==> config.mk <==
export PLATFORM = asap7
export DESIGN_NAME = buzzer_arbiter_flat
export DESIGN_NICKNAME = d
export VERILOG_FILES = /design/src/rtl/buzzer_arbiter_if.sv /design/src/rtl/buzzer_arbiter.sv /design/src/flat_wrapper.sv
export SDC_FILE = /design/constraint.sdc
export NUM_CORES = 1
export LEC_CHECK = 0
export BUFFER_PORTS_ARGS = -buffer_cell BUFx4_ASAP7_75t_R
export CELL_PAD_IN_SITES_DETAIL_PLACEMENT = 0
export CELL_PAD_IN_SITES_GLOBAL_PLACEMENT = 1
export CORE_UTILIZATION = 46
export CORNER = BC
export DETAILED_ROUTE_END_ITERATION = 10
export MAX_ROUTING_LAYER = M5
export PLACE_DENSITY = 0.92
export SYNTH_ARGS = -nofsm -noshare
export SYNTH_HDL_FRONTEND = slang
export SYNTH_SLANG_ARGS = --single-unit
==> constraint.sdc <==
# times in ps, capacitances in fF
create_clock -name clk_25M -period 480 [get_ports clk_25M]
set_input_delay 96 -clock clk_25M [delete_from_list [all_inputs] [get_ports clk_25M]]
set_output_delay 96 -clock clk_25M [all_outputs]
set_load 0.5 [all_outputs]
==> src/rtl/buzzer_arbiter_if.sv <==
// -----------------------------------------------------------------------------
// buzzer_arbiter_if
// Bundles the requester-facing signals of buzzer_arbiter.
//
// Handshake: req[i] is a level request. The arbiter answers with ack[i] (one-hot,
// high for as long as requester i owns the buzzer). A tone is finished when
// done[i] pulses for one cycle on the edge ack[i] falls; a requester that wants
// exactly one tone drops req[i] when it sees done[i]. Dropping req[i] while
// ack[i] is high aborts the tone (ack falls, no done pulse). hp_bus/dur_bus
// are sampled only on the grant edge.
//
// Signals:
//   req      3   level requests, bit 0 highest priority
//   hp_bus   51  three 17-bit half-periods, requester i at [17i+16:17i]
//   dur_bus  36  three 12-bit durations in ticks, requester i at [12i+11:12i]
//   ack      3   one-hot ownership
//   done     3   one-cycle completion pulse
//   grant    2   current owner index, 2'b11 when none
//   busy     1   arbiter not idle
//   buzz     1   square wave to the piezo pin
// Modports: master (requester side), slave (arbiter side).
// -----------------------------------------------------------------------------
interface buzzer_arbiter_if;
  logic [2:0]  req;
  logic [50:0] hp_bus;
  logic [35:0] dur_bus;
  logic [2:0]  ack;
  logic [2:0]  done;
  logic [1:0]  grant;
  logic        busy;
  logic        buzz;

  modport master (
    output req, hp_bus, dur_bus,
    input  ack, done, grant, busy, buzz
  );

  modport slave (
    input  req, hp_bus, dur_bus,
    output ack, done, grant, busy, buzz
  );
endinterface

==> src/rtl/buzzer_arbiter.sv <==
// -----------------------------------------------------------------------------
// buzzer_arbiter
// Shares one piezo buzzer between three tone requesters (alarm, timer expiry,
// key click) with fixed priority (index 0 highest). The granted requester's
// half-period and duration are latched at grant; the tone is generated
// straight from clk_25M and every tone is followed by a silent gap.
//
// Parameters:
//   TICK_DIV   clk_25M cycles per duration tick
//   GAP_TICKS  silent ticks after every tone (completed or aborted), >= 1
// Ports:
//   clk_25M    system clock
//   reset      asynchronous, active-high
//   bus        buzzer_arbiter_if.slave (req/hp_bus/dur_bus in,
//              ack/done/grant/busy/buzz out, all outputs registered)
//   state_dbg  current FSM state (0 IDLE, 1 PLAY, 2 GAP)
// Build option:
//   BUZZER_PREEMPT_EN  when defined, a higher-priority request takes the
//                      buzzer immediately during PLAY (no gap, no done).
// -----------------------------------------------------------------------------
module buzzer_arbiter #(
  parameter int TICK_DIV  = 25000,
  parameter int GAP_TICKS = 20
) (
  input  logic            clk_25M,
  input  logic            reset,
  buzzer_arbiter_if.slave bus,
  output logic [1:0]      state_dbg
);

  localparam int PRE_W = (TICK_DIV > 1) ? $clog2(TICK_DIV) : 1;
  localparam int GAP_W = (GAP_TICKS > 1) ? $clog2(GAP_TICKS) : 1;

  typedef enum logic [1:0] {
    IDLE = 2'd0,
    PLAY = 2'd1,
    GAP  = 2'd2
  } state_t;

  state_t             state_q, state_n;
  logic [16:0]        hp_l_q, hp_l_n;
  logic [11:0]        dur_l_q, dur_l_n;
  logic [16:0]        hp_cnt_q, hp_cnt_n;
  logic [11:0]        tick_q, tick_n;
  logic [PRE_W-1:0]   pre_q, pre_n;
  logic [GAP_W-1:0]   gap_q, gap_n;
  logic [2:0]         ack_q, ack_n;
  logic [2:0]         done_q, done_n;
  logic [1:0]         grant_q, grant_n;
  logic               busy_q, busy_n;
  logic               buzz_q, buzz_n;

  logic [1:0]         win;
  logic [16:0]        hp_sel;
  logic [11:0]        dur_sel;
  logic               pre_term;
  logic [12:0]        tick_inc;
  logic               complete;
  logic               owner_req;
  logic               preempt;
  logic               do_start;
  logic               do_gap;

  // Lowest set index wins; value is only used when some req bit is high.
  always_comb begin
    win = 2'd2;
    if (bus.req[0])      win = 2'd0;
    else if (bus.req[1]) win = 2'd1;
  end

  always_comb begin
    hp_sel  = bus.hp_bus[50:34];
    dur_sel = bus.dur_bus[35:24];
    case (win)
      2'd0: begin hp_sel = bus.hp_bus[16:0];  dur_sel = bus.dur_bus[11:0];  end
      2'd1: begin hp_sel = bus.hp_bus[33:17]; dur_sel = bus.dur_bus[23:12]; end
      default: ;
    endcase
  end

  assign pre_term  = (pre_q == PRE_W'(TICK_DIV - 1));
  assign tick_inc  = {1'b0, tick_q} + {12'd0, pre_term};
  // First term covers dur_l == 0 (completes on the first PLAY cycle); the
  // second fires on the edge where the tick counter would reach dur_l.
  assign complete  = (tick_q == dur_l_q) || (tick_inc == {1'b0, dur_l_q});
  // ack_q is one-hot on the owner, so this is req[owner] without indexing.
  assign owner_req = |(bus.req & ack_q);

`ifdef BUZZER_PREEMPT_EN
  assign preempt = (|bus.req) && (win < grant_q);
`else
  assign preempt = 1'b0;
`endif

  always_comb begin
    state_n  = state_q;
    hp_l_n   = hp_l_q;
    dur_l_n  = dur_l_q;
    hp_cnt_n = hp_cnt_q;
    tick_n   = tick_q;
    pre_n    = pre_q;
    gap_n    = gap_q;
    ack_n    = ack_q;
    done_n   = 3'b000;
    grant_n  = grant_q;
    busy_n   = busy_q;
    buzz_n   = buzz_q;
    do_start = 1'b0;
    do_gap   = 1'b0;

    case (state_q)
      IDLE: begin
        if (|bus.req) do_start = 1'b1;
      end
      PLAY: begin
        pre_n  = pre_term ? '0 : pre_q + PRE_W'(1);
        tick_n = tick_inc[11:0];
        if (hp_l_q == 17'd0) begin
          hp_cnt_n = 17'd0;
          buzz_n   = 1'b0;
        end else if (hp_cnt_q == hp_l_q - 17'd1) begin
          hp_cnt_n = 17'd0;
          buzz_n   = ~buzz_q;
        end else begin
          hp_cnt_n = hp_cnt_q + 17'd1;
        end
        if (preempt) begin
          do_start = 1'b1;
        end else if (!owner_req) begin
          do_gap = 1'b1;
        end else if (complete) begin
          do_gap = 1'b1;
          done_n = ack_q;
        end
      end
      GAP: begin
        pre_n = pre_term ? '0 : pre_q + PRE_W'(1);
        if (pre_term) begin
          if (gap_q == GAP_W'(GAP_TICKS - 1)) begin
            state_n = IDLE;
            busy_n  = 1'b0;
            gap_n   = '0;
          end else begin
            gap_n = gap_q + GAP_W'(1);
          end
        end
      end
      default: state_n = IDLE;
    endcase

    if (do_start) begin
      state_n  = PLAY;
      ack_n    = 3'b001 << win;
      grant_n  = win;
      busy_n   = 1'b1;
      buzz_n   = 1'b0;
      hp_l_n   = hp_sel;
      dur_l_n  = dur_sel;
      hp_cnt_n = 17'd0;
      tick_n   = 12'd0;
      pre_n    = '0;
    end

    if (do_gap) begin
      state_n  = GAP;
      ack_n    = 3'b000;
      grant_n  = 2'b11;
      buzz_n   = 1'b0;
      hp_cnt_n = 17'd0;
      tick_n   = 12'd0;
      pre_n    = '0;
      gap_n    = '0;
    end
  end

  always_ff @(posedge clk_25M or posedge reset) begin
    if (reset) begin
      state_q  <= IDLE;
      hp_l_q   <= 17'd0;
      dur_l_q  <= 12'd0;
      hp_cnt_q <= 17'd0;
      tick_q   <= 12'd0;
      pre_q    <= '0;
      gap_q    <= '0;
      ack_q    <= 3'b000;
      done_q   <= 3'b000;
      grant_q  <= 2'b11;
      busy_q   <= 1'b0;
      buzz_q   <= 1'b0;
    end else begin
      state_q  <= state_n;
      hp_l_q   <= hp_l_n;
      dur_l_q  <= dur_l_n;
      hp_cnt_q <= hp_cnt_n;
      tick_q   <= tick_n;
      pre_q    <= pre_n;
      gap_q    <= gap_n;
      ack_q    <= ack_n;
      done_q   <= done_n;
      grant_q  <= grant_n;
      busy_q   <= busy_n;
      buzz_q   <= buzz_n;
    end
  end

  assign bus.ack   = ack_q;
  assign bus.done  = done_q;
  assign bus.grant = grant_q;
  assign bus.busy  = busy_q;
  assign bus.buzz  = buzz_q;
  assign state_dbg = state_q;

endmodule

==> src/flat_wrapper.sv <==
// flat-port wrapper written by rule: the top's interface ports become plain ports
module buzzer_arbiter_flat 
#(
  parameter int TICK_DIV  = 25000,
  parameter int GAP_TICKS = 20
)
  (clk_25M, reset, state_dbg, bus_req, bus_hp_bus, bus_dur_bus, bus_ack, bus_done, bus_grant, bus_busy, bus_buzz);
  buzzer_arbiter_if bus_i ();
  input  logic clk_25M;
  input  logic reset;
  output logic [1:0] state_dbg;
  input wire logic [$bits(bus_i.req)-1:0] bus_req;
  input wire logic [$bits(bus_i.hp_bus)-1:0] bus_hp_bus;
  input wire logic [$bits(bus_i.dur_bus)-1:0] bus_dur_bus;
  output wire logic [$bits(bus_i.ack)-1:0] bus_ack;
  output wire logic [$bits(bus_i.done)-1:0] bus_done;
  output wire logic [$bits(bus_i.grant)-1:0] bus_grant;
  output wire logic [$bits(bus_i.busy)-1:0] bus_busy;
  output wire logic [$bits(bus_i.buzz)-1:0] bus_buzz;
  assign bus_i.req = bus_req;
  assign bus_i.hp_bus = bus_hp_bus;
  assign bus_i.dur_bus = bus_dur_bus;
  assign bus_ack = bus_i.ack;
  assign bus_done = bus_i.done;
  assign bus_grant = bus_i.grant;
  assign bus_busy = bus_i.busy;
  assign bus_buzz = bus_i.buzz;
  buzzer_arbiter #(.TICK_DIV(TICK_DIV), .GAP_TICKS(GAP_TICKS)) u_core (.clk_25M(clk_25M), .reset(reset), .bus(bus_i), .state_dbg(state_dbg));
endmodule
==> asap7_excerpts/config.mk <==
# Some lines of asap7/config.mk
# The design's config.mk overrides what is set with ?=.
export DONT_USE_CELLS          = *x1p*_ASAP7* *xp*_ASAP7*
export DONT_USE_CELLS          += SDF* ICG*
export MIN_ROUTING_LAYER       ?= M2
export MIN_CLK_ROUTING_LAYER   ?= M4
export MAX_ROUTING_LAYER       ?= M7
==> asap7_excerpts/tech.lef <==
# Some lines of asap7/lef/asap7_tech_1x_201209.lef
LAYER M1
  TYPE ROUTING ;
  DIRECTION VERTICAL ;
  PITCH 0.036 ;
  WIDTH 0.018 ;
END M1
LAYER M2
  TYPE ROUTING ;
  DIRECTION HORIZONTAL ;
  WIDTH 0.018 ;
  PITCH 0.045 0.036 ;
END M2
LAYER M3
  TYPE ROUTING ;
  DIRECTION VERTICAL ;
  PITCH 0.036 ;
  WIDTH 0.018 ;
END M3
LAYER M4
  TYPE ROUTING ;
  DIRECTION HORIZONTAL ;
  PITCH 0.048 ;
  WIDTH 0.024 ;
END M4
LAYER M5
  TYPE ROUTING ;
  DIRECTION VERTICAL ;
  PITCH 0.048 ;
  WIDTH 0.024 ;
END M5
LAYER M6
  TYPE ROUTING ;
  DIRECTION HORIZONTAL ;
  PITCH 0.064 ;
  WIDTH 0.032 ;
END M6
LAYER M7
  TYPE ROUTING ;
  DIRECTION VERTICAL ;
  PITCH 0.064 ;
  WIDTH 0.032 ;
  TYPE ROUTING ;
  DIRECTION VERTICAL ;
END M7
# Some lines of asap7/lef/asap7sc7p5t_28_R_1x_220121a.lef
SITE asap7sc7p5t
  CLASS CORE ;
  SIZE 0.054 BY 0.270 ;
END asap7sc7p5t
==> asap7_excerpts/setRC.tcl <==
# Some lines of asap7/setRC.tcl
# kohm/um and fF/um, for estimates until the routed wires are extracted.
set_layer_rc -layer M2 -resistance 4.62311E-02 -capacitance 1.84542E-01
set_layer_rc -layer M3 -resistance 3.63251E-02 -capacitance 1.53955E-01
set_layer_rc -layer M4 -resistance 2.03083E-02 -capacitance 1.89434E-01
set_layer_rc -layer M5 -resistance 1.93005E-02 -capacitance 1.71593E-01
set_layer_rc -layer M6 -resistance 1.18619E-02 -capacitance 1.76146E-01
set_layer_rc -layer M7 -resistance 1.25311E-02 -capacitance 1.47030E-01
set_wire_rc -signal -resistance 3.23151E-02 -capacitance 1.73323E-01
set_wire_rc -clock -resistance 5.13971E-02 -capacitance 1.44549E-01
==> asap7_excerpts/cells.lib <==
/* Parts of the Liberty data used for synthesis and timing (excerpt, values as in the source). It
   holds, for a selection of cell families, the type with the most instances after synthesis of the
   first run. It also covers part of the worst setup path after layout of the first run. Some of
   that path's arcs have their delay table, with only the index points near the path's slews and
   loads. Of an arc's conditions, only those that set its delay on the path are kept. Units and
   nominal conditions, the same in each file, are given once. Everything else is left out. */
/* asap7/lib/NLDM/asap7sc7p5t_AO_RVT_FF_nldm_211120.lib.gz */
library (asap7sc7p5t_AO_RVT_FF_nldm_211120) {
  delay_model : table_lookup;
  capacitive_load_unit (1,ff);
  leakage_power_unit : "1pW";
  time_unit : "1ps";
  voltage_unit : "1V";
  nom_temperature : 0;
  nom_voltage : 0.77;
  operating_conditions (PVT_0P77V_0C) {
    process : 1;
    temperature : 0;
    voltage : 0.77;
  }
  lu_table_template (delay_template_7x7_x1) {
    variable_1 : input_net_transition;
    variable_2 : total_output_net_capacitance;
  }
  cell (AO21x1_ASAP7_75t_R) {
    area : 0.08748;
    leakage_power () {
      value : 82.0151;
    }
    pin (Y) {
      direction : output;
      function : "(A1 * A2) + (B)";
      timing () {
        related_pin : "A2";
        timing_sense : positive_unate;
        timing_type : combinational;
        cell_fall (delay_template_7x7_x1) {
          index_1 ("20, 40");
          index_2 ("5.76, 11.52");
          values ( \
            "30.3877, 43.7983", \
            "34.3194, 47.8001" \
          );
        }
      }
    }
    pin (A1) {
      direction : input;
      capacitance : 0.620008;
    }
    pin (A2) {
      direction : input;
      capacitance : 0.634173;
    }
    pin (B) {
      direction : input;
      capacitance : 0.634463;
    }
  }
}
/* asap7/lib/NLDM/asap7sc7p5t_INVBUF_RVT_FF_nldm_220122.lib.gz */
library (asap7sc7p5t_INVBUF_RVT_FF_nldm_211120) {
  cell (INVx1_ASAP7_75t_R) {
    area : 0.04374;
    leakage_power () {
      value : 32.6162;
    }
    pin (Y) {
      direction : output;
      function : "!A";
    }
    pin (A) {
      direction : input;
      capacitance : 0.683716;
    }
  }
}
/* asap7/lib/NLDM/asap7sc7p5t_OA_RVT_FF_nldm_211120.lib.gz */
library (asap7sc7p5t_OA_RVT_FF_nldm_211120) {
  lu_table_template (delay_template_7x7_x1) {
    variable_1 : input_net_transition;
    variable_2 : total_output_net_capacitance;
  }
  cell (OA211x2_ASAP7_75t_R) {
    area : 0.11664;
    pin (Y) {
      direction : output;
      function : "(A1 * B * C) + (A2 * B * C)";
      timing () {
        related_pin : "B";
        timing_sense : positive_unate;
        timing_type : combinational;
        when : "(A1 * A2 * C)";
        cell_fall (delay_template_7x7_x1) {
          index_1 ("40, 80");
          index_2 ("1.44, 2.88");
          values ( \
            "37.2423, 40.0897", \
            "48.6831, 51.7503" \
          );
        }
      }
    }
    pin (A1) {
      direction : input;
      capacitance : 0.541166;
    }
    pin (A2) {
      direction : input;
      capacitance : 0.570419;
    }
    pin (B) {
      direction : input;
      capacitance : 0.437017;
    }
    pin (C) {
      direction : input;
      capacitance : 0.447261;
    }
  }
}
/* asap7/lib/NLDM/asap7sc7p5t_SIMPLE_RVT_FF_nldm_211120.lib.gz */
library (asap7sc7p5t_SIMPLE_RVT_FF_nldm_250407) {
  lu_table_template (delay_template_7x7) {
    variable_1 : input_net_transition;
    variable_2 : total_output_net_capacitance;
  }
  cell (AND2x2_ASAP7_75t_R) {
    area : 0.08748;
    cell_leakage_power : 91.3895;
    leakage_power () {
      value : 91.3895;
    }
    pin (Y) {
      direction : output;
      function : "(A * B)";
    }
    pin (A) {
      direction : input;
      capacitance : 0.565527;
    }
    pin (B) {
      direction : input;
      capacitance : 0.577011;
    }
  }
  cell (AND2x4_ASAP7_75t_R) {
    area : 0.1458;
    pin (Y) {
      direction : output;
      function : "(A * B)";
      timing () {
        related_pin : "A";
        timing_sense : positive_unate;
        timing_type : combinational;
        cell_fall (delay_template_7x7) {
          index_1 ("10, 20, 40");
          index_2 ("5.76, 11.52, 23.04");
          values ( \
            "18.202, 22.021, 29.0008", \
            "21.5035, 25.3264, 32.3034", \
            "26.717, 30.6194, 37.6596" \
          );
        }
      }
    }
    pin (A) {
      direction : input;
      capacitance : 1.12829;
    }
    pin (B) {
      direction : input;
      capacitance : 1.0873;
    }
  }
  cell (OR3x1_ASAP7_75t_R) {
    area : 0.08748;
    pin (Y) {
      direction : output;
      function : "(A) + (B) + (C)";
      timing () {
        related_pin : "A";
        timing_sense : positive_unate;
        timing_type : combinational;
        cell_fall (delay_template_7x7) {
          index_1 ("40, 80, 160");
          index_2 ("2.88, 5.76, 11.52");
          values ( \
            "33.542, 41.0852, 54.8386", \
            "40.2492, 47.8224, 61.7935", \
            "50.6897, 58.3465, 72.2511" \
          );
        }
      }
    }
    pin (A) {
      direction : input;
      capacitance : 0.653695;
    }
    pin (B) {
      direction : input;
      capacitance : 0.613187;
    }
    pin (C) {
      direction : input;
      capacitance : 0.646268;
    }
  }
  cell (XNOR2x2_ASAP7_75t_R) {
    area : 0.16038;
    cell_leakage_power : 154.365;
    leakage_power () {
      value : 154.365;
    }
    pin (Y) {
      direction : output;
      function : "(A * B) + (!A * !B)";
    }
    pin (A) {
      direction : input;
      capacitance : 1.08224;
    }
    pin (B) {
      direction : input;
      capacitance : 1.01434;
    }
  }
}
/* asap7/lib/NLDM/asap7sc7p5t_SEQ_RVT_FF_nldm_220123.lib */
library (asap7sc7p5t_SEQ_RVT_FF_nldm_220123) {
  cell (DFFASRHQNx1_ASAP7_75t_R) {
    area : 0.37908;
    leakage_power () {
      value : 190.671;
    }
    pin (QN) {
      direction : output;
      function : "IQN";
    }
    pin (CLK) {
      direction : input;
      capacitance : 0.503152;
    }
    pin (D) {
      direction : input;
      capacitance : 0.623429;
    }
    pin (RESETN) {
      direction : input;
      capacitance : 0.802909;
    }
    pin (SETN) {
      direction : input;
      capacitance : 1.16446;
    }
    ff (IQN,IQNN) {
      clear : "!SETN";
      clocked_on : "CLK";
      next_state : "!D";
      preset : "!RESETN";
    }
  }
}
[Cells and area after synthesis of the first run, for the excerpt's cell types]
Cells by type
  DFFASRHQNx1: number 90, area of all instances 34.117 um^2
  AO21x1: number 80, area of all instances 6.998 um^2
  INVx1: number 78, area of all instances 3.412 um^2
  AND2x2: number 59, area of all instances 5.161 um^2
  XNOR2x2: number 40, area of all instances 6.415 um^2
  OR3x1: number 32, area of all instances 2.799 um^2
  OA211x2: number 31, area of all instances 3.616 um^2
  AND2x4: number 1, area of all instances 0.146 um^2
  other types (30): number 272, area of all instances 27.702 um^2
  all cells: number 683, area of all instances 90.367 um^2

[Worst setup path after layout of the first run, arc by arc]
With extracted wires. A load is pins plus wire; the timer also models wire resistance, so a delay can differ from the table's value at that load.
Launch
  path kind: reg2reg
  clock arrival at the launching flip-flop: 48.9 ps
Arcs
  DFFASRHQNx1: arc CLK to QN, edge in and out rise to fall, wire delay to the input 0.0 ps, slew at the input 22.0 ps, fanout 6, load 5.86 fF, cell delay 61.2 ps
  OR3x1: arc A to Y, edge in and out fall to fall, wire delay to the input 0.4 ps, slew at the input 42.1 ps, fanout 5, load 3.58 fF, cell delay 35.5 ps
  OR5x1: arc E to Y, edge in and out fall to fall, wire delay to the input 0.5 ps, slew at the input 23.9 ps, fanout 4, load 3.15 fF, cell delay 43.2 ps
  OR3x2: arc A to Y, edge in and out fall to fall, wire delay to the input 0.5 ps, slew at the input 25.0 ps, fanout 4, load 4.02 fF, cell delay 32.7 ps
  OA21x2: arc A2 to Y, edge in and out fall to fall, wire delay to the input 0.8 ps, slew at the input 17.9 ps, fanout 1, load 0.71 fF, cell delay 19.4 ps
  OR5x1: arc E to Y, edge in and out fall to fall, wire delay to the input 0.1 ps, slew at the input 7.2 ps, fanout 2, load 1.50 fF, cell delay 35.2 ps
  OR3x2: arc A to Y, edge in and out fall to fall, wire delay to the input 0.1 ps, slew at the input 15.7 ps, fanout 4, load 3.78 fF, cell delay 29.5 ps
  AND2x4: arc A to Y, edge in and out fall to fall, wire delay to the input 1.0 ps, slew at the input 17.4 ps, fanout 18, load 14.40 fF, cell delay 24.9 ps
  AO21x1: arc A2 to Y, edge in and out fall to fall, wire delay to the input 3.7 ps, slew at the input 25.5 ps, fanout 12, load 8.98 fF, cell delay 37.6 ps
  OA211x2: arc B to Y, edge in and out fall to fall, wire delay to the input 1.2 ps, slew at the input 50.8 ps, fanout 1, load 0.83 fF, cell delay 39.1 ps
At the end point
  data arrival time: 415.5 ps
  required time: 528.2 ps
  path slack: 112.7 ps

==> results of run 1 <==
==> final cells by class <==
type	instances	area, um2
clock buffer	10	0.991
clock inverter	6	1.02
sequential	90	34.1
inverter	79	3.48
multi-input combinational	484	50.4
tap	102	2.97
timing repair buffer	107	10.9
tie	90	3.94
fill	1015	84.7
==> report_power, final <==
group | internal, uW | switching (uW) | leakage (uW) | total [uW]
combinational | 37.7 | 26.7 | 0.0550 | 64.4
sequential | 172 | 0 | 0.00960 | 172
clock | 58.1 | 109 | 0.00120 | 167
total | 267 | 136 | 0.0658 | 403
==> synthesized netlist by cell type, types with 4 or more instances <==
cell         number
NOR2x1           20
INVx1            78
BUFx3             4
AO221x1           4
XOR2x2           15
XNOR2x2          40
DFFASRHQNx1      90
OR5x1             5
NAND2x1          26
OR3x1            32
AND2x2           59
OR2x2            35
AND4x1           21
BUFx2            23
OAI21x1          15
OA21x2            8
AND3x1           40
AND5x1           10
AO21x1           80
OA211x2          31
OR4x1            20
==> sequential cells by signal, summed over array words and instances (netlist names) <==
name / flops
u_core.bus.busy: 1
u_core.gap_q: 5
u_core.tick_q: 12
u_core.bus.grant: 2
u_core.state_dbg: 2
u_core.pre_q: 15
u_core.bus.buzz: 1
u_core.bus.done: 3
u_core.hp_cnt_q: 17
u_core.hp_l_q: 17
u_core.dur_l_q: 12
u_core.bus.ack: 3
==> cells by family after synthesis <==
family,Yosys count,synth area share
buffers and inverters,108,0.0641
and+or+nand+nor,276,0.284
AOI/OAI and AO/OA,153,0.177
xor gates and xnor gates,55,0.0976
other,1,0.000484
DFF,90,0.378
==> worst min-delay path by stage <==
| stage | depth (start not counted) | to | from | slack (ps) |
|---|---|---|---|---|
| 2_1_floorplan | 1 | u_core.bus.done[1]$_DFF_PP0_ | u_core.bus.ack[1]$_DFFE_PP0P_ | 39 |
| 3_3_place_gp | 1 | u_core.bus.done[1]$_DFF_PP0_ | u_core.bus.ack[1]$_DFFE_PP0P_ | 40 |
| 3_5_place_dp | 1 | u_core.bus.done[1]$_DFF_PP0_ | u_core.bus.ack[1]$_DFFE_PP0P_ | 41 |
| 4_1_cts | 1 | u_core.bus.done[1]$_DFF_PP0_ | u_core.bus.ack[1]$_DFFE_PP0P_ | 42 |
| 5_1_grt | 1 | u_core.bus.done[1]$_DFF_PP0_ | u_core.bus.ack[1]$_DFFE_PP0P_ | 42 |
| 6_report | 1 | u_core.bus.done[1]$_DFF_PP0_ | u_core.bus.ack[1]$_DFFE_PP0P_ | 40 |
==> layer usage <==
| layer | up-vias | GRT usage | wire length, um | share of wire |
|---|---|---|---|---|
| M7 | - | - | 0 | 0 |
| M6 | 0 | - | 0 | 0 |
| M5 | 0 | 0.0265 | 55 | 0.029 |
| M4 | 53 | 0.0277 | 187 | 0.099 |
| M3 | 392 | 0.169 | 876 | 0.47 |
| M2 | 3619 | 0.218 | 760 | 0.40 |
| M1 | 2621 | - | - | - |
==> per-stage QoR <==
| stage | util | instance area, um2 | hold WS [ps] | setup WS (ps) | total power (uW) |
|---|---|---|---|---|---|
| global placement | 0.550 | 106 | 39.6 | 70.5 | 241 |
| detailed placement | 0.550 | 106 | 41.3 | 67.5 | 242 |
| finish | 0.560 | 108 | 40.2 | 113 | 403 |
| floorplan | - | 94.3 | 38.8 | 107 | 213 |
| CTS | 0.560 | 108 | 41.6 | 114 | 405 |
| global route | 0.560 | 108 | 42.1 | 104 | 416 |
==> worst reg2reg max path, stage delays in order (launching register included) <==
cell and delay, ps:
DFFASRHQNx1 61, OR3x1 36, OR5x1 44, OR3x2 33, OA21x2 20, OR5x1 35, OR3x2 30, AND2x4 26
AO21x1 41, OA211x2 40
==> summary.txt, run 1 <==
Synthesis
  • Biggest area consumer among synthesized cells: DFFASRHQNx1
  • Yosys reg bits: 90
  • Syn_area_per_cell: 0.132 um2
  • Post-synth cell types: 38
  • FFs w/ async S/R, synth: 1.00
  • Cells after synthesis: 683
  • Synth top area share: 0.378
  • Cell Area, Synth: ~90 um2
  • Top_reg_cell synth: DFFASRHQNx1
  • Sequential share of the synthesized area: 0.378
  • Warnings from Yosys: 1
  • Dominant cells by area after synthesis: DFFASRHQNx1, AO21x1, XNOR2x2

Global route
  • Gr ovfl total: 0
  • Largest net degree at the start of global routing: 52
  • Total Routing Usage GR: 0.117
  • First-pass GRT wire length: 3000 um
  • Vias in the first global route: roughly 6100

Job
  • Max_cap viols: 0

Clocking
  • Max clock buf depth: 2
  • PostCTS Resize Cnt: 0
  • H-tree Lvls: 3
  • CTS Hold Buffers Added: 0
  • CTS tree: done
  • Clock-pin slew on the worst setup and hold paths: between 20 and 25 ps
  • CTS Sinks: 90
  • Clock latency on the worst-skew pair: around 50 ps
  • Post-CTS setup buffer count: 0
  • CTS Root Cell: BUFx4
  • Num CTS Buffers: 9

STA
  • Worst-margin pin slew: between 200 and 250 ps
  • Period Utilization, post-route: 0.765
  • Fin crit period: 367 ps
  • Slew headroom: 0.257
  • Post-Route Skew: 4.00 ps
  • Final Max Slew Viols: 0
  • Fmax: about 2.7 GHz
  • Final Hold Fails: 0
  • Fin Setup TNS: 0 ps
  • Final Setup Violations: 0
  • RSZ-0062 raised after global routing: false

Setup path
  • CP max-delay cell: DFFASRHQNx1
  • Worst R2R Path Depth: 9
  • Crit path max-delay family: simple AND/OR/NAND/NOR gates
  • Worst R2R End: u_core.pre_q[2]$_DFFE_PP0P_
  • Setup crit end: u_core.pre_q[2]$_DFFE_PP0P_
  • Crit path cell chain: OR3x1 -> OR5x1 -> OR3x2 -> OA21x2 -> OR5x1 -> OR3x2 -> AND2x4 -> AO21x1 -> OA211x2
  • CP startpoint: u_core.pre_q[0]$_DFFE_PP0P_
  • Worst Path Buf+Inv: 0
  • Crit-path max FO: 18
  • Worst setup EP type: flip-flop
  • Crit path DAT: 415 ps
  • Setup crit start kind: flip-flop
  • WP data required: 528 ps
  • Worst reg-to-reg setup slack: 113 ps
  • Reg2Reg Launch Point: u_core.pre_q[0]$_DFFE_PP0P_
  • CP Class: reg -> reg
  • Critical path depth: 9
  • CP max stage delay: 61 ps

Floorplanning
  • Initial core utilization: 0.469
  • Die Ht: 16.0 um
  • Die area: 257 um2
  • Ports: ~100
  • Die X: 16.0 um
  • Placement Rows: 51
  • Core area: 193 um2

Route
  • Iteration-0 DRC Markers: 165
  • Final WL: 1880 um
  • Antenna viol nets, final: 0
  • Via Count: 6685
  • Drt first pass iters: 4
  • Residual DRC: 0
  • Avg WL per Cell: 1.94 um
  • Vias per inst: 6.91

Place
  • Input/output buffers: 103
  • Final HPWL DP: between 1000 and 1500 um
  • Placed cell count: approximately 950
  • Placer Congestion: 0.628

Layout
  • NumNets Final: 953
  • Area delta synth->final: 19.4%
  • Most common cell after layout, fill and taps aside: BUFx4
  • Commonest non-fill, non-tap cells in the layout: BUFx4, DFFASRHQNx1, TIEHIx1, AO21x1, INVx1
  • Diodes inserted: 0
  • Final cell count without fillers: 968
  • Share of cells above drive strength 1: 0.370

Outcome
  • Run status: finished clean

Power
  • Power Density: 3740 nW/um2
  • Pleak: 0.0658 uW
  • Maximum vdd drop: 1.49 mV

Hold path
  • Worst min path class: reg -> reg
No activity file was read; power rests on OpenSTA's default activity.
==> run 2, diff against run 1 <==
--- a/config.mk
+++ b/config.mk
@@ -8,11 +8,11 @@
 export BUFFER_PORTS_ARGS = -buffer_cell BUFx4_ASAP7_75t_R
 export CELL_PAD_IN_SITES_DETAIL_PLACEMENT = 0
 export CELL_PAD_IN_SITES_GLOBAL_PLACEMENT = 1
-export CORE_UTILIZATION = 46
+export CORE_UTILIZATION = 42
 export CORNER = BC
 export DETAILED_ROUTE_END_ITERATION = 10
 export MAX_ROUTING_LAYER = M5
-export PLACE_DENSITY = 0.92
+export PLACE_DENSITY = 0.89
 export SYNTH_ARGS = -nofsm -noshare
 export SYNTH_HDL_FRONTEND = slang
 export SYNTH_SLANG_ARGS = --single-unit
==> constraint.sdc (replaced) <==
# times in ps, capacitances in fF
create_clock -name clk_25M -period 304 [get_ports clk_25M]
set_input_delay 60.8 -clock clk_25M [delete_from_list [all_inputs] [get_ports clk_25M]]
set_output_delay 60.8 -clock clk_25M [all_outputs]
set_load 0.5 [all_outputs]
==> summary.txt, run 2 (same netlist as run 1, synthesis figures left out) <==
Floorplanning
  • Placement Rows: 54 (+5.9%)
  • Die Ht: 16.7 um (+4.1%)
  • Die X: 16.7 um (+4.1%)
  • Core area: 213 um2 (+11%)
  • Die area: 278 um2 (+8.3%)
  • Ports: 104 (unchanged)
  • Initial core utilization: 0.424 (-0.0457)

Place
  • Final HPWL DP: 1620 um (+9.5%)
  • Input/output buffers: 103 (unchanged)
  • Worst slack, placed: -0.702 ps (-68.2 ps)
  • Placement Cell Area: 112 um2 (+6.2%)
  • Placer Congestion: 0.618 (-1.7%)

Route
  • Via Count: 7101 (+6.2%)
  • Wire length on M4: 202 um (+8.0%)
  • Vias per inst: 6.78 (-1.8%)
  • Uppermost routed layer: M5
  • Avg WL per Cell: 1.95 um (+0.52%)
  • Final WL: 2040 um (+8.7%)
  • Post-route M2 wirelength: 800 um (+5.3%)
  • Drt first pass iters: 4 (unchanged)
  • Iteration-0 DRC Markers: 233 (+41%)
  • Antenna viol nets, final: 0 (unchanged)
  • Residual DRC: 0 (unchanged)
  • M3 routed WL: 985 um (+12%)

Power
  • Maximum vdd drop: 2.78 mV (+86%)
  • Power Density: 5620 nW/um2 (+50%)
  • Final Power: 647 uW (+60%)
  • Pleak: 0.0762 uW (+16%)

Layout
  • Diodes inserted: 0 (unchanged)
  • Regs by FF count: u_core.hp_cnt_q (17), u_core.hp_l_q (17), u_core.pre_q (15)
  • Area delta synth->final: 27.4%
  • Commonest non-fill, non-tap cells in the layout: BUFx4, DFFASRHQNx1, TIEHIx1, AO21x1, INVx1
  • Multi-input gate area: 50.8 um2 (+0.72%)
  • NumNets Final: 1026 (+7.7%)
  • Most common cell after layout, fill and taps aside: BUFx4
  • FF+latch area: 34.1 um2 (unchanged)
  • Final-layout fill cell count: 1172 (+15%)
  • Share of cells above drive strength 1: 0.422 (+0.0522)
  • Design area: 115 um2 (+6.7%)

STA
  • Fmax: 3.35 GHz (+23%)
  • Period Utilization, post-route: 0.982 (+0.217)
  • Fin crit period: 299 ps (-68.6 ps)
  • Final Hold Fails: 0 (unchanged)
  • Worst-margin pin slew: 121 ps (-117 ps)
  • Final Setup Violations: 0 (unchanged)
  • Final WS setup: 5.34 ps (-107 ps)
  • Post-Route Skew: 5.28 ps (+1.28 ps)
  • RSZ-0062 raised after global routing: true
  • Final Max Slew Viols: 0 (unchanged)
  • Slew headroom: 0.623 (+0.366)

Setup path
  • Crit path max-delay family: simple AND/OR/NAND/NOR gates
  • Setup crit start kind: flip-flop
  • CP Class: reg -> reg
  • Worst setup EP type: flip-flop
  • Most used cell, CP: AND2x4
  • Worst Path Buf+Inv: 1 (+1)
  • Crit path cell chain: NOR3x1 -> AND5x2 -> AND4x1 -> XNOR2x2 -> OR5x1 -> OR3x2 -> AND2x4 -> AO21x2 -> BUFx6f -> AND2x4
  • Worst reg-to-reg setup slack: 5 ps (-107 ps)
  • Crit-path max FO: 8 (-10)
  • WP data required: 352 ps (-176 ps)
  • CP max stage delay: 53 ps (-9 ps)
  • Crit path DAT: 347 ps (-69 ps)
  • CP max-delay cell: DFFASRHQNx1

Global route
  • Vias in the first global route: 6572 (+7.6%)
  • Largest net degree at the start of global routing: 34 (-35%)
  • First-pass GRT wire length: 3260 um (+8.6%)
  • Gr ovfl total: 0 (unchanged)
  • Total Routing Usage GR: 0.118 (+0.00123)

Job
  • Max_cap viols: 0 (unchanged)

Clocking
  • CTS Sinks: 90 (unchanged)
  • Max clock buf depth: 2 (unchanged)
  • CTS tree: done
  • Clock latency on the worst-skew pair: 52 ps (+2 ps)
  • Clock-pin slew on the worst setup and hold paths: 25 ps (about the same)
  • Num CTS Buffers: 9 (unchanged)
  • H-tree Lvls: 3 (unchanged)
  • CTS Root Cell: BUFx4
  • CTS Hold Buffers Added: 0 (unchanged)

Outcome
  • Run status: finished clean

Hold path
  • Worst min path class: in -> reg
==> run 2: changes by cell type in the layout (fill, tap and decap cells not counted), sizes merged <==
cell,previous run,this run
BUF,117,188
AO21,81,82
CKINVDC,2,3
==> run 2: repair_timing <==
action | in CTS | in global routing
endpoints found under the hold margin | 0 | 0
cloned | 1 | 0
pin swaps | 0 | 6
resized for setup | 1 | 4
endpoints found under the setup margin | 19 | 19
setup buffers | 1 | 0
==> run 2: per-layer routing <==
metal,GRT usage,vias up
M1,-,2769
M2,0.215,3896
M3,0.179,385
M4,0.0259,51
M5,0.0228,0
M6,-,0
M7,-,-
==> run 2: final timing paths <==
check	cells after the start	startpoint	to
hold reg to reg	1	u_core.bus.ack[1]$_DFFE_PP0P_	u_core.bus.done[1]$_DFF_PP0_
setup reg to reg	10	u_core.pre_q[1]$_DFFE_PP0P_	u_core.pre_q[7]$_DFFE_PP0P_
max in group asynchronous	3	reset	u_core.dur_l_q[11]$_DFFE_PP0P_
min in group asynchronous	2	reset	u_core.dur_l_q[7]$_DFFE_PP0P_
hold / removal	2	bus_dur_bus[15]	u_core.dur_l_q[3]$_DFFE_PP0P_
setup / recovery	10	u_core.pre_q[1]$_DFFE_PP0P_	u_core.pre_q[7]$_DFFE_PP0P_
==> run 2: metrics by stage <==
stage,hold WS [ps],util,setup TNS [ps],std cells
after floorplan,38.8,-,-35.6,772
after global placement,40.4,0.527,0,1029
after detailed placement,41.5,0.527,-0.729,1029
after CTS,28.9,0.538,0,1047
after global routing,28.0,0.539,-0.435,1047
final,30.1,0.539,0,1047
==> run 2: layout make-up <==
class | instances | share of cell area
Timing Repair Buffer | 179 | 0.151
Inverter | 79 | 0.0303
Tap cell | 108 | 0.0274
Clock buffer | 9 | 0.00798
Tie cell | 90 | 0.0342
Multi-Input combinational cell | 485 | 0.441
Clock inverter | 7 | 0.0117
Sequential cell | 90 | 0.296
==> run 2: power breakdown <==
group,switching (uW),total [uW],internal [uW]
combinational,42.9,105,61.7
clock,181,271,90.5
sequential,0,271,271
total,224,647,423
==> run 2: worst reg2reg max path, stage delays in order (launching register included) <==
cell	delay [ps]
DFFASRHQNx1	53
NOR3x1	19
AND5x2	35
AND4x1	28
XNOR2x2	26
OR5x1	34
OR3x2	27
AND2x4	17
AO21x2	24
BUFx6f	18
AND2x4	16
==> run 3, diff against run 2 <==
--- a/config.mk
+++ b/config.mk
@@ -7,12 +7,12 @@
 export LEC_CHECK = 0
 export BUFFER_PORTS_ARGS = -buffer_cell BUFx4_ASAP7_75t_R
 export CELL_PAD_IN_SITES_DETAIL_PLACEMENT = 0
-export CELL_PAD_IN_SITES_GLOBAL_PLACEMENT = 1
-export CORE_UTILIZATION = 42
+export CELL_PAD_IN_SITES_GLOBAL_PLACEMENT = 2
+export CORE_UTILIZATION = 35
 export CORNER = BC
 export DETAILED_ROUTE_END_ITERATION = 10
 export MAX_ROUTING_LAYER = M5
-export PLACE_DENSITY = 0.89
+export PLACE_DENSITY = 0.9
 export SYNTH_ARGS = -nofsm -noshare
 export SYNTH_HDL_FRONTEND = slang
 export SYNTH_SLANG_ARGS = --single-unit
==> summary.txt, run 3 (same netlist as run 1, synthesis figures left out) <==
STA
  • Fin crit period: 298 ps (-0.784 ps)
  • Slew headroom: 0.686 (+0.0628)
  • Post-Route Skew: 5.04 ps (-0.237 ps)
  • RSZ-0062 raised after global routing: false
  • Period Utilization, post-route: 0.980 (-0.00258)
  • Final Setup Violations: 0 (unchanged)
  • Fin Setup TNS: 0 ps (unchanged)
  • Worst-margin pin slew: 101 ps (-20.1 ps)
  • Final Max Slew Viols: 0 (unchanged)
  • Fmax: 3.36 GHz (+0.26%)
  • Final Hold Fails: 0 (unchanged)

Global route
  • Total Routing Usage GR: 0.101 (-0.0170)
  • Gr ovfl total: 0 (unchanged)
  • M3 usage: 0.147 (-0.0313)
  • Largest net degree at the start of global routing: 35 (+2.9%)
  • First-pass GRT wire length: 3260 um (about the same)
  • M4 GRT Util: 0.0225 (-0.00341)
  • M2 GRT Util: 0.190 (-0.0259)
  • GR peak layer: M2
  • Vias in the first global route: 6575 (+0.046%)

Setup path
  • CP max-delay cell: DFFASRHQNx1
  • Worst Path Buf+Inv: 1 (unchanged)
  • CP max stage delay: 53 ps (about the same)
  • Crit path cell chain: OR3x1 -> OR5x1 -> OR4x1 -> AO211x2 -> OR5x1 -> OR3x2 -> AND2x4 -> AO21x2 -> BUFx6f -> AND2x2
  • WP data required: 353 ps (about the same)
  • CP startpoint: u_core.pre_q[1]$_DFFE_PP0P_
  • Crit-path max FO: 10 (+2)
  • Setup crit start kind: flip-flop
  • Crit path max-delay family: simple AND/OR/NAND/NOR gates
  • Most used cell, CP: OR5x1
  • Worst setup EP type: flip-flop
  • CP Class: reg -> reg
  • Crit path DAT: 347 ps (about the same)
  • Reg2Reg Launch Point: u_core.pre_q[1]$_DFFE_PP0P_

Route
  • Avg WL per Cell: 1.98 um (+1.2%)
  • Antenna viol nets, final: 0 (unchanged)
  • Iteration-0 DRC Markers: 130 (-44%)
  • Vias per inst: 6.68 (-1.6%)
  • Final WL: 2080 um (+1.8%)
  • Via Count: 7030 (-1.0%)
  • Residual DRC: 0 (unchanged)
  • Drt first pass iters: 4 (unchanged)

Power
  • Logic gate share of total power: 0.157 (-0.005)
  • Final Power: 661 uW (+2.2%)
  • Clock power frac: 0.433 (+0.013)
  • Cell Int Power: 427 uW (+0.97%)
  • Pleak: 0.0758 uW (-0.55%)
  • Power Density: 5740 nW/um2 (+2.0%)
  • Sequential Power Share: 0.410 (-0.009)
  • Sw frac: 0.354 (+0.00787)
  • P_sw: 234 uW (+4.5%)
  • Maximum vdd drop: 2.36 mV (-15%)

Clocking
  • Clock-pin slew on the worst setup and hold paths: 24 ps (about the same)
  • CTS Root Cell: BUFx4
  • CTS Sinks: 90 (unchanged)
  • Clock latency on the worst-skew pair: 52 ps (about the same)
  • Max clock buf depth: 2 (unchanged)
  • CTS tree: done
  • Num CTS Buffers: 9 (unchanged)
  • CTS Hold Buffers Added: 0 (unchanged)
  • H-tree Lvls: 3 (unchanged)

Floorplanning
  • Die X: 18.1 um (+8.4%)
  • Initial core utilization: 0.354 (-0.0698)
  • Ports: 104 (unchanged)
  • Die Ht: 18.1 um (+8.4%)
  • Core area: 255 um2 (+20%)
  • Die area: 326 um2 (+18%)
  • Placement Rows: 59 (+9.3%)

Place
  • Placer Congestion: 0.608 (-1.7%)
  • Final HPWL DP: 1640 um (+1.6%)
  • Input/output buffers: 103 (unchanged)
  • Placement Cell Area: 112 um2 (-0.10%)

Layout
  • Design area: 115 um2 (+0.15%)
  • NumNets Final: 1022 (-0.39%)
  • Area delta synth->final: 27.6%
  • Most common cell after layout, fill and taps aside: BUFx4
  • Share of cells above drive strength 1: 0.419 (-0.00247)
  • Diodes inserted: 0 (unchanged)
  • Regs by FF count: u_core.hp_cnt_q (17), u_core.hp_l_q (17), u_core.pre_q (15)
  • Commonest non-fill, non-tap cells in the layout: BUFx4, DFFASRHQNx1, TIEHIx1, AO21x1, INVx1

Outcome
  • Run status: finished clean

Job
  • Max_cap viols: 0 (unchanged)

Hold path
  • Worst min path class: in -> async
==> run 3: changes by cell type in the layout (fill, tap and decap cells not counted), sizes merged <==
| cell | before | now |
|---|---|---|
| BUF | 188 | 184 |
| CKINVDC | 3 | 4 |
| INV | 83 | 82 |
==> run 3: worst reg2reg max path, stage by stage, from the launching register on <==
cell	delay, ps
DFFASRHQNx1	53
OR3x1	28
OR5x1	36
OR4x1	35
AO211x2	19
OR5x1	26
OR3x2	26
AND2x4	18
AO21x2	22
BUFx6f	16
AND2x2	18
==> run 3: power groups by stage <==
stage,combinational [uW],sequential (uW),clock [uW]
3_3_place_gp,104,280,0
5_1_grt,110,271,303
6_report,104,271,286
3_5_place_dp,104,280,0
4_1_cts,104,271,290
2_1_floorplan,55.8,281,0
==> run 3: final timing paths <==
check | end | slack (ps) | depth (start not counted)
worst max-delay path | u_core.pre_q[4]$_DFFE_PP0P_ | 6 | 10
worst min-delay path | u_core.tick_q[9]$_DFFE_PP0P_ | 25 | 2
worst max register to register | u_core.pre_q[4]$_DFFE_PP0P_ | 6 | 10
worst min register to register | u_core.bus.done[1]$_DFF_PP0_ | 41 | 1
max in group asynchronous | u_core.hp_l_q[3]$_DFFE_PP0P_ | 199 | 3
min in group clk_25M | u_core.dur_l_q[3]$_DFFE_PP0P_ | 28 | 2
==> run 3: metal layers <==
layer	wire length, um	vias to the layer above
M5	69	0
M6	0	0
M4	167	65
M2	869	3866
M3	974	338
M1	-	2761
M7	0	-
==> run 3: area by class of cell <==
class                   instances  area, um2
fillers                      1330        140
multi-input cells             485       50.7
flip-flops and latches         90       34.1
repair buffers                175       17.0
tie cells                      90       3.94
inverters                      79       3.48
well taps                     118       3.44
clock inverters                 7       1.66
clock buffers                   9      0.919
==> run 3: per-stage QoR <==
| step | hold WS, ps | std cells | utilization | setup slack (ps) |
|---|---|---|---|---|
| global placement | 40.4 | 1035 | 0.439 | -7.80 |
| global route | 26.6 | 1053 | 0.451 | 0.709 |
| detailed placement | 40.4 | 1035 | 0.439 | -11.1 |
| floorplan | 38.8 | 772 | - | -25.1 |
| finish | 25.3 | 1053 | 0.451 | 6.13 |
| CTS | 27.2 | 1051 | 0.449 | 1.27 |
==> run 3: timing repair <==
action,4_1_cts,5_1_grt
setup endpoints to repair,0,18
resized for setup,0,5
setup buffers,0,1
endpoints found under the hold margin,0,0
